--- config.mk ---
export PLATFORM = ihp-sg13g2
export DESIGN_NAME = cdb_issue_scheduler
export DESIGN_NICKNAME = d
export VERILOG_FILES = /design/src/rtl/cdb_issue_scheduler.sv
export SDC_FILE = /design/constraint.sdc
export NUM_CORES = 1
export LEC_CHECK = 0
export ABC_AREA = 1
export BUFFER_PORTS_ARGS = -buffer_cell sg13g2_buf_2
export CAP_MARGIN = 20
export CELL_PAD_IN_SITES_DETAIL_PLACEMENT = 0
export CELL_PAD_IN_SITES_GLOBAL_PLACEMENT = 1
export CORE_AREA = 20 20 83 86
export CTS_CLUSTER_SIZE = 4
export DETAILED_ROUTE_END_ITERATION = 8
export DIE_AREA = 0 0 103 106
export GPL_TIMING_DRIVEN = 0
export MAX_ROUTING_LAYER = Metal4
export PLACE_DENSITY = 0.69
export REMOVE_ABC_BUFFERS = 1
export SKIP_LAST_GASP = 1
export SLEW_MARGIN = 20
export SYNTH_ARGS = -nofsm -noshare
export SYNTH_HDL_FRONTEND = slang
export SYNTH_SLANG_ARGS = --single-unit
export TNS_END_PERCENT = 10
--- constraint.sdc ---
create_clock -name clk -period 1.2 [get_ports clk]
set_clock_uncertainty 0.1 [all_clocks]
set_input_delay 0.06 -clock clk [delete_from_list [all_inputs] [get_ports clk]]
set_output_delay 0.06 -clock clk [all_outputs]
set_load 0.02 [all_outputs]
--- src/rtl/cdb_issue_scheduler.sv ---
// cdb_issue_scheduler: books the shared CDB ahead of issue so int/mult/div/ld results never collide.
// Define ISSUE_LRU_EN to alternate int/ld_buf under contention; otherwise int always wins.
module cdb_issue_scheduler #(
   parameter int MULT_LAT = 4,
   parameter int DIV_LAT  = 7
) (
   input  logic       clk,
   input  logic       reset,
   input  logic       ready_int,
   input  logic       ready_mult,
   input  logic       ready_div,
   input  logic       ready_ld_buf,
   output logic       issue_int,
   output logic       issue_mult,
   output logic       issue_div,
   output logic       issue_ld_buf,
   output logic       div_busy,
   output logic       cdb_valid,
   output logic [1:0] cdb_sel
);
   logic [DIV_LAT-1:0]      res_q, res_d;
   logic [DIV_LAT-1:0][1:0] own_q, own_d;
   logic [3:0]              div_cnt_q, div_cnt_d;
   logic                    el_int, el_mult, el_div, el_ld, pick_ld;

   assign div_busy  = div_cnt_q != 4'd0;
   assign cdb_valid = res_q[0];
   assign cdb_sel   = own_q[0];

   // a unit of latency L may issue only if slot L is free when its result would land
   assign el_int  = ready_int & ~res_q[1];
   assign el_ld   = ready_ld_buf & ~res_q[1];
   assign el_mult = ready_mult & ~res_q[MULT_LAT];
   assign el_div  = ready_div & ~div_busy;

`ifdef ISSUE_LRU_EN
   logic lru_q;
   assign pick_ld = el_ld & (~el_int | lru_q);
   always_ff @(posedge clk)
      lru_q <= reset ? 1'b0 : issue_int ? 1'b1 : issue_ld_buf ? 1'b0 : lru_q;
`else
   assign pick_ld = el_ld & ~el_int;
`endif

   assign issue_div    = ~reset & el_div;
   assign issue_mult   = ~reset & ~el_div & el_mult;
   assign issue_ld_buf = ~reset & ~el_div & ~el_mult & pick_ld;
   assign issue_int    = ~reset & ~el_div & ~el_mult & el_int & ~pick_ld;

   always_comb begin
      res_d = {1'b0, res_q[DIV_LAT-1:1]};
      own_d = {2'b00, own_q[DIV_LAT-1:1]};
      if (issue_int | issue_ld_buf) begin
         res_d[0] = 1'b1;
         own_d[0] = {2{issue_ld_buf}};
      end
      if (issue_mult) begin
         res_d[MULT_LAT-1] = 1'b1;
         own_d[MULT_LAT-1] = 2'b01;
      end
      if (issue_div) begin
         res_d[DIV_LAT-1] = 1'b1;
         own_d[DIV_LAT-1] = 2'b10;
      end
      div_cnt_d = issue_div ? 4'(DIV_LAT) : div_cnt_q - {3'b000, div_busy};
   end

   always_ff @(posedge clk) begin
      if (reset) begin
         res_q     <= '0;
         own_q     <= '0;
         div_cnt_q <= '0;
      end else begin
         res_q     <= res_d;
         own_q     <= own_d;
         div_cnt_q <= div_cnt_d;
      end
   end
endmodule

==> Yosys cells after proc, flatten, opt, wreduce, memory -nomap -nowiden <==
Index checks and enable logic that the tools add are counted.
{ "totals": {"out_inout_bits": 8, "register_bits": 25, "word_cells": 43} }
{ "op_classes": {"reduce_logical": 3, "add_sub_neg": 1, "bitwise": 21, "mux": 7} }
{ "ops": {"columns": ["operator", "n"], "rows": [
  ["bitwise AND 1 bit", 12],
  ["NOT 1 bit", 8],
  ["two-way mux 1 bit", 4],
  ["two-way mux 2 bit", 2],
  ["nonzero test 4 bit", 1],
  ["OR reduction 2 bit", 2],
  ["subtractor 4 x 1 -> 4 bit", 1],
  ["two-way mux 3 bit", 1],
  ["bitwise OR 1 bit", 1]
]} }

==> Logic depth before layout (Yosys ltp) <==
Gate-level depths: netlist of the first run.
{ "depth": {"word_depth": 10, "depth_mapped": 8} }

==> Worst setup path after synthesis of the first run <==
Ideal clock, no wire load.
{ "synth_path": {"path_type": "reg-to-reg", "start": "reg div_cnt_q[0]", "end": "reg own_q (netlist bit cdb_sel[0])", "path_stages_with_launch": 7, "path_buffers": 0, "slack_ns": 0.160, "setup_time_ns": 0.126, "required_ns": 0.974, "period_less_slack_ns": 1.040, "arrival_ns": 0.813, "path_cell_list": "dfrbpq_1 > nor2_2 > nand3_1 > nand3_1 > nor2b_1 > inv_1 > a21oi_1"} }
{ "synth_via": {"elab_cells_between_ends": 11, "cone_classes": "mux (1); bitwise (9); reduce/logical (1)"} }
{ "synth_rtl": {"columns": ["item", "line_no", "rtl"], "rows": [
  ["from (decl)", "23", "logic [3:0] div_cnt_q, div_cnt_d;"],
  ["from (signal assigned)", "76", "div_cnt_q <= div_cnt_d;"],
  ["nonzero test 4 bit *", "26", "assign div_busy = div_cnt_q != 4'd0;"],
  ["NOT 1 bit *", "34", "assign el_div = ready_div & ~div_busy;"],
  ["bitwise AND 1 bit *", "34", null],
  ["NOT 1 bit *", "47", "assign issue_ld_buf = ~reset & ~el_div & ~el_mult & pick_ld;"],
  ["bitwise AND 1 bit * (3 in a row)", "47", null],
  ["named net issue_ld_buf", "16", "output logic issue_ld_buf,"],
  ["bitwise OR 1 bit", "53", "if (issue_int | issue_ld_buf) begin"],
  ["two-way mux 2 bit *", "53", null],
  ["to (signal assigned)", "75", "own_q <= own_d;"],
  ["to (decl)", "22", "logic [DIV_LAT-1:0][1:0] own_q, own_d;"]
]} }
Mark *: on every way through the listed nets, which the timed path passes. The rest lies on a longest branch.
A chain may end at the register's enable or synchronous reset.

==> Final worst setup path of the first run <==
{ "layout_path": {"start": "in ready_mult", "end": "out issue_ld_buf"} }
{ "layout_via": {"elab_chain_cells": 4} }
{ "layout_rtl": {"columns": ["item", "line_no", "rtl"], "rows": [
  ["from (decl)", "10", "input logic ready_mult,"],
  ["bitwise AND 1 bit", "33", "assign el_mult = ready_mult & ~res_q[MULT_LAT];"],
  ["NOT 1 bit", "47", null],
  ["bitwise AND 1 bit (2 in a row)", "47", null],
  ["to (decl)", "16", null]
]} }
No other way between the ends.

==> results of run 1 <==
## power by group through the flow
stage | combinational, mW | sequential [mW] | clock [mW]
2_1_floorplan | 0.161 | 1.00 | 0
6_report | 0.255 | 0.991 | 0.213
4_1_cts | 0.253 | 0.990 | 0.225
3_5_place_dp | 0.231 | 1.00 | 0
5_1_grt | 0.290 | 0.994 | 0.251
3_3_place_gp | 0.228 | 1.00 | 0
## final timing paths
kind           startpoint           end  cells past startpoint
min                 reset      res_q[1]                      3
max reg2reg  div_cnt_q[0]    cdb_sel[1]                      7
max            ready_mult  issue_ld_buf                      7
min reg2reg      res_q[3]      res_q[2]                      1
## sequential cells by signal, indices dropped and copies added, names as in the netlist
name,count
res_q,6
own_d,5
div_cnt_q,4
cdb_sel,2
own_q,2
## through the flow
step / hold slack [ps] / total power [mW] / worst slack (ps) / util (%) / instance area, um2
finish: 25.5 / 1.46 / 75.4 / 45.2 / 1710
global route: 17.6 / 1.54 / 1.42 / 45.2 / 1710
CTS: 18.2 / 1.47 / 34.5 / 45.0 / 1700
detailed placement: 149 / 1.24 / 111 / 42.6 / 1610
global placement: 147 / 1.23 / 117 / 42.1 / 1590
floorplan: 12.7 / 1.16 / 163 / - / 1470
## metal layers
| layer | vias up | wire length, um | share of wire (%) | GRT usage (%) |
|---|---|---|---|---|
| Metal1 | 297 | - | - | - |
| Metal2 | 182 | 939 | 52 | 6.67 |
| Metal3 | 2 | 846 | 47 | 4.67 |
| Metal4 | 0 | 26 | 1.4 | 0 |
| Metal5 | - | 0 | 0 | - |
## worst register-to-register path: stages, from the launching register on
cell and delay, ps:
dfrbpq_1 220, nor2_2 50, nand3_1 60, nand3_1 120, buf_1 100, nor2b_1 70, inv_1 70, a21oi_1 70
## cell families after synthesis
family	Yosys count
AND/OR/NAND/NOR	32
AO/OA/AOI/OAI	8
flip-flops	19
other	1
buffers and inverters	12
## layout make-up
cell class / instances / share of cell area [%]
Timing Repair Buffer: 20 / 10.9
Clock inverter: 1 / 0.319
Clock buffer: 5 / 2.66
Tie cell: 19 / 8.09
Sequential cell: 19 / 54.6
Multi-Input combinational cell: 40 / 21.0
Inverter: 8 / 2.55
## Yosys cell counts
master and instances:
nand2_1 5, nor2b_1 9, nor3_1 3, nor2_2 2, nor2b_2 1, nand3_1 2
or2_1 1, a21oi_1 7, o21ai_1 1, tiehi 1, and3_1 1, nand2b_1 2
nand2_2 1, nor2_1 5, dfrbpq_1 19, inv_1 8, buf_1 4
## repair_timing
action                     in CTS  in global routing
hold buffers                    1                  0
pin swaps                       1                  1
setup endpoints to repair       2                  1
hold endpoints to repair        1                  0
setup buffers                   2                  1
==> results.toml, run 1 <==
[grt]
grt_max_degree = 9
grt_pass1_wl_um = 2990
gr-total-overflow = 0
antenna_found_initial = 0
grt_pass1_vias = 502
grt_util_all_layers_pct = 3.88

[outcome]
status = "complete, no violations"

[cts]
clock_latency_ps = 180
cts.sinks = 19
cts.path.max_buffers = 2
htreeDepth = 2
cts_buffers = 5
cts_root_buffer = "buf_2"
tritoncts = "done"
cts_resized = 0
clk_pin_slew_worst_paths_ps = 50

[drt]
first_pass_iters = 4
dr_total_vias = 481
routed_via_density = 4.29
wl_per_cell_um = 16.2
drcViolationCount = 0
dr.first_iter.drc_count = 19
drt_wl_total_um = 1810
final_antenna_net_count = 0

[layout]
antenna_cells = 0
nets = 119
final_cells = 112
syn_to_final_growth_pct = 24.7
multi_input_area_um2 = 357
final-seq-area_um2 = 931
drive_gt1_share_pct = 20.5
layout.cells.most_common_list = "19 x dfrbpq_1, 19 x tiehi, 18 x buf_2, 9 x inv_1, 9 x nor2b_1"
fillers = 225

[power]
clockPowerShare_pct = 14.6
internal_power_mw = 1.16
power_density_nw_per_um2 = 856
switchingPower_mw = 0.298
p_leak_nw = 136
ir_worst_vdd_mv = 6.99
p_seq_share_pct = 67.9
switching_share_pct = 20.4
combPwrFrac_pct = 17.5

[yosys]
synth_top_area_share_pct = 68.0
ys_types = 17
syn_inst = 72
synth-xor-area-share_pct = 0
synthTopCellsByArea = "dfrbpq_1 68%, nor2b_1 6.0%, a21oi_1 4.6%, inv_1 3.2%, nand2_1 2.7%"
yosys.area_share.simple_pct = 20.8
synth_compound_area_share_pct = 5.31
ys_seq_elements = 19
synth.avg_cell_area_um2 = 19.0
muxShareOfSynthArea_pct = 0
ys_seq_area_share_pct = 68.0
synth_comb_area_leader = "simple AND/OR/NAND/NOR gates"
synth_top_area_cell = "dfrbpq_1"
yosysWarnings = 1
netlist_area_um2 = 1370

[die]
die_x_um = 103
start_util_pct = 36.3
tap_cells = 0
die_area_um2 = 10900
core_um2 = 3770
die_y_um = 106
ios = 14
rows = 16

[hold_path]
hold_class = "in2reg"

[timing]
finalCritPeriodShare_pct = 93.7
fin_setup_tns_ps = 0
max_freq_ghz = 0.889
rsz0062_at_grt = "false"
post-route-min-period_ps = 1120
worst_slew_pin_slew_ps = 167
final-hold-violation-count = 0
setup_viol = 0
slew_headroom_pct = 93.4
drv_fanout = 0
maxSlewViolCount = 0

[worst_setup_path]
slowest_delay_ps = 360
path_buf_inv = 4
critPathKind = "in2out"
cpLargestDelayFamily = "buffers and inverters"
crit_top_cell = "buf_2"
crit_fanout = 3
slowest_stage = "dlygate4sd3_1"
r2r_setup_slack_ps = 210
critical_path.cell_chain = "dlygate4sd3_1, buf_2, nand2_1, nand3_1, buf_1, nor2b_1, buf_2"
crit_path_end_kind = "primary output"
worstPathArrival_ps = 960
start_kind = "primary input"
required_ps = 1040

[placement]
detailed_place_hpwl_um = 1360
io_buffers = 13
place_congestion = 0.609
post-place-cells = 102

[run]
max_cap_viol_count = 0
No activity file was read; power rests on OpenSTA's default activity.
==> inputs of run 2 (changes only) <==
Settings changed: CORE_AREA 20 20 83 86 to 18 18 81 84, DIE_AREA 0 0 103 106 to 0 0 99 102.
==> run 2 against run 1 <==
- utilization fell by 2.3 points
- final cell count increased by 0.89%
- clock power about the same
- largest cell class unchanged
- largest power group unchanged
- power up 0.37%
- sequential share of layout area hardly changed
- hold slack got worse by 4.7 ps
==> results.toml, run 2 (synthesis gave the netlist of run 1 again) <==
[worst_setup_path]
slowest_delay_ps = 360
crit_path_end_kind = "primary output"
r2r_setup_slack_ps = 170
path_buf_inv = 4
reg2reg_depth = 8
required_ps = 1040
start_kind = "primary input"
critPathKind = "in2out"
r2r-end = "cdb_sel[0]"
cpLargestDelayFamily = "buffers and inverters"
worstPathArrival_ps = 950
slowest_stage = "dlygate4sd3_1"
r2r-start = "div_cnt_q[3]"
critical_path.cell_chain = "dlygate4sd3_1, buf_2, nand2_2, nand3_1, nor2b_2, nand2_2, inv_1, buf_2"
crit_fanout = 3

[drt]
drcViolationCount = 0
final_antenna_net_count = 0
dr.first_iter.drc_count = 17
metal4_length_um = 19
first_pass_iters = 4
top_layer_used = "Metal4"
drt_wl_total_um = 1740
dr_total_vias = 500
routed_via_density = 4.42
wirelength_metal2_um = 871
wl_metal3_um = 850
wl_per_cell_um = 15.4

[hold_path]
whs_endpoint = "own_q[3]"
min_path_cells = 3
hold_class = "in2reg"
worstHoldStart = "reset"

[die]
ios = 14
tap_cells = 0
core_um2 = 4010
start_util_pct = 34.1
rows = 17
die_area_um2 = 10100
die_x_um = 99
die_y_um = 102

[layout]
nets = 120
drive_gt1_share_pct = 24.8
final-seq-area_um2 = 938
postLayoutCellArea_um2 = 1720
antenna_cells = 0
final_cells = 113
top_register = "res_q"
fillers = 268
layout.cells.most_common_list = "19 x tiehi, 19 x buf_2, 15 x dfrbpq_1, 9 x inv_1, 9 x nor2b_1"
multi_input_area_um2 = 361
syn_to_final_growth_pct = 25.6
largest_reg_flops = 6

[cts]
clk_pin_slew_worst_paths_ps = 50
cts_root_buffer = "buf_2"
cts.sinks = 19
cts.path.max_buffers = 2
clock_latency_ps = 190
htreeDepth = 2
cts_buffers = 5
tritoncts = "done"

[placement]
placed_area_um2 = 1610
io_buffers = 13
detailed_place_hpwl_um = 1330
pre_cts_slack_ps = 120
post-place-cells = 102
place_congestion = 0.559

[timing]
finalCritPeriodShare_pct = 92.5
slew_headroom_pct = 94.3
setup_viol = 0
maxSlewViolCount = 0
fin_setup_tns_ps = 0
drv_fanout = 0
max_freq_ghz = 0.901
post-route-min-period_ps = 1110
setup_ws_ps = 90.1
rsz0062_at_grt = "false"
final-hold-violation-count = 0
worst_slew_pin_slew_ps = 142

[grt]
grt_pass1_wl_um = 2860
grt_util_all_layers_pct = 3.83
grt_max_degree = 9
antenna_found_initial = 0
grt_pass1_vias = 500
gr-total-overflow = 0

[power]
power_density_nw_per_um2 = 852
ir_worst_vdd_mv = 7.38
p_leak_nw = 147

[run]
max_cap_viol_count = 0

[outcome]
status = "complete, no violations"
[run 2: tightest hold or removal path, cell delays in order]
cell and delay (ps):
buf_2 60, buf_1 110, nor2b_1 40
[run 2: timing repair]
action	CTS	global route
hold buffers	1	0
resized for setup	0	5
setup endpoints to repair	1	2
setup buffers	2	2
hold endpoints to repair	1	0
pin swaps	1	3
[run 2: worst max-delay path by stage]
stage	slack (ps)	end	cells past startpoint	start
finish	90	issue_int	8	ready_mult
global route	5	issue_int	7	div_cnt_q[0]
CTS	30	issue_int	8	ready_mult
detailed placement	120	cdb_sel[0]	7	div_cnt_q[0]
global placement	100	cdb_sel[1]	7	div_cnt_q[0]
floorplan	160	cdb_sel[0]	6	div_cnt_q[0]
[run 2: power breakdown]
group | switching [mW] | internal (mW)
logic | 0.138 | 0.113
registers | 0.0298 | 0.969
clock network | 0.129 | 0.0853
total | 0.297 | 1.17
[run 2: through the flow]
stage | hold slack, ps | power [mW] | utilization [%]
2_1_floorplan | 12.7 | 1.16 | -
5_1_grt | 25.1 | 1.54 | 42.9
6_report | 20.9 | 1.46 | 42.9
3_5_place_dp | 148 | 1.24 | 40.1
4_1_cts | 17.0 | 1.47 | 42.2
3_3_place_gp | 148 | 1.23 | 39.6
[run 2: layout make-up]
class                      count  area share, %
clock inverter                 1          0.317
inverter                       8           2.53
clock buffer                   5           2.64
timing repair buffer          21           10.9
tie                           19           8.03
multi-input combinational     40           21.0
sequential                    19           54.6
[run 2: per-layer routing]
| layer | global-route usage (%) | up-vias |
|---|---|---|
| Metal1 | - | 300 |
| Metal2 | 6.11 | 196 |
| Metal3 | 5.05 | 4 |
| Metal4 | 0 | 0 |
| Metal5 | - | - |
==> inputs of run 3 (changes only) <==
Settings changed: SETUP_SLACK_MARGIN from default to 0.2.
==> run 3 against run 2 <==
- worst setup slack improved by 23 ps
- flip-flop and latch count unchanged
- combinational power increased by 20%
- critical path depth decreased by 2
- die area unchanged
- routed wire length increased by 11%
- sequential share of layout area decreased by 2.1 points
- the flow now finishes with violations (negative hold slack)
- hold slack got worse by 55 ps
- maximum frequency increased by 2.2%
==> results.toml, run 3 (synthesis gave the netlist of run 1 again) <==
[drt]
final_antenna_net_count = 0
dr_total_vias = 538
dr.first_iter.drc_count = 19
first_pass_iters = 4
drt_wl_total_um = 1930
wl_per_cell_um = 16.2
drcViolationCount = 0
routed_via_density = 4.52

[power]
power_density_nw_per_um2 = 846
ir_worst_vdd_mv = 9.46
p_leak_nw = 143
power_mw = 1.51

[timing]
timing.hold.ws_ps = -33.9
post-route-min-period_ps = 1090
maxSlewViolCount = 0
final-hold-violation-count = 1
setup_viol = 0
max_freq_ghz = 0.920
drv_fanout = 0
slew_headroom_pct = 94.2
rsz0062_at_grt = "true"
worst_slew_pin_slew_ps = 147
finalCritPeriodShare_pct = 90.5
fin_setup_tns_ps = 0

[die]
die_y_um = 102
ios = 14
rows = 17
tap_cells = 0
die_area_um2 = 10100
die_x_um = 99
core_um2 = 4010
start_util_pct = 34.1

[cts]
clock_latency_ps = 190
cts.path.max_buffers = 2
clk_pin_slew_worst_paths_ps = 60
cts_root_buffer = "buf_2"
htreeDepth = 2
cts_buffers = 5
cts.sinks = 19
tritoncts = "done"

[grt]
grt_util_all_layers_pct = 4.13
grt_pass1_vias = 524
grt_max_degree = 9
grt_pass1_wl_um = 3100
antenna_found_initial = 0
gr-total-overflow = 0

[worst_setup_path]
required_ps = 1040
start_kind = "register"
critPathKind = "reg2out"
worstPathArrival_ps = 930
crit_fanout = 3
crit_path_end_kind = "primary output"

[layout]
nets = 126
fillers = 265
final_common_cell = "tiehi"
top_register = "res_q"
finish.utilization_pct = 44.5
layout.cells.most_common_list = "19 x tiehi, 18 x buf_2, 15 x dfrbpq_1, 12 x buf_1"
drive_gt1_share_pct = 25.2
syn_to_final_growth_pct = 30.5
largest_reg_flops = 6
antenna_cells = 0

[placement]
detailed_place_hpwl_um = 1330
io_buffers = 13
place_congestion = 0.559

[outcome]
violations = "negative hold slack"
status = "complete, but fails checks"

[run]
max_cap_viol_count = 0

[hold_path]
hold_class = "in2reg"
-- run 3: routing by layer --
layer   vias to the layer above  wire (um)  GRT usage [%]
Metal1                      310          -              -
Metal2                      216       1020           7.01
Metal3                       12        867           5.13
Metal4                        0         47              0
Metal5                        -          0              -
-- run 3: timing repair --
item,in CTS,in global routing
hold endpoints to repair,1,1
setup buffers,11,0
pin swaps,3,3
endpoints found under the setup margin,8,10
resized for setup,5,4
-- run 3: worst paths after layout --
check	startpoint	endpoint	slack [ps]	cells past startpoint
worst min register to register	res_q[3]	res_q[2]	160	1
worst max register to register	div_cnt_q[1]	res_q[0]	160	8
worst max-delay path	div_cnt_q[0]	issue_ld_buf	110	6
worst min-delay path	ready_mult	own_d[4]	-30	3
-- run 3: where the power goes --
part / switching [mW] / total [mW] / internal, mW
Clock: 0.132 / 0.218 / 0.0853
Sequential: 0.0207 / 0.990 / 0.969
Combinational: 0.165 / 0.302 / 0.137
Total: 0.318 / 1.51 / 1.19
-- run 3: metrics by stage --
stage	worst slack (ps)	instances	cell area, um2
final	114	119	1790
after global routing	2.51	119	1790
after CTS	119	119	1760
after detailed placement	120	102	1610
after global placement	103	99	1590
after floorplan	163	86	1470
-- run 3: cell type report --
| class | count | area [um2] | area share [%] |
|---|---|---|---|
| multi-input cells | 40 | 361 | 20.2 |
| repair buffers | 27 | 252 | 14.1 |
| flip-flops and latches | 19 | 938 | 52.5 |
| tie cells | 19 | 138 | 7.72 |
| clock buffers | 5 | 45.4 | 2.54 |
| clock inverters | 1 | 5.44 | 0.305 |
| inverters | 8 | 45.4 | 2.54 |
-- run 3: worst max-delay path, cell delays in order, from the launching register on --
cell      delay, ps
dfrbpq_2        210
nor2_2           40
nand3_1          60
nand3_1         140
buf_2           120
nor2b_2          70
buf_8            90
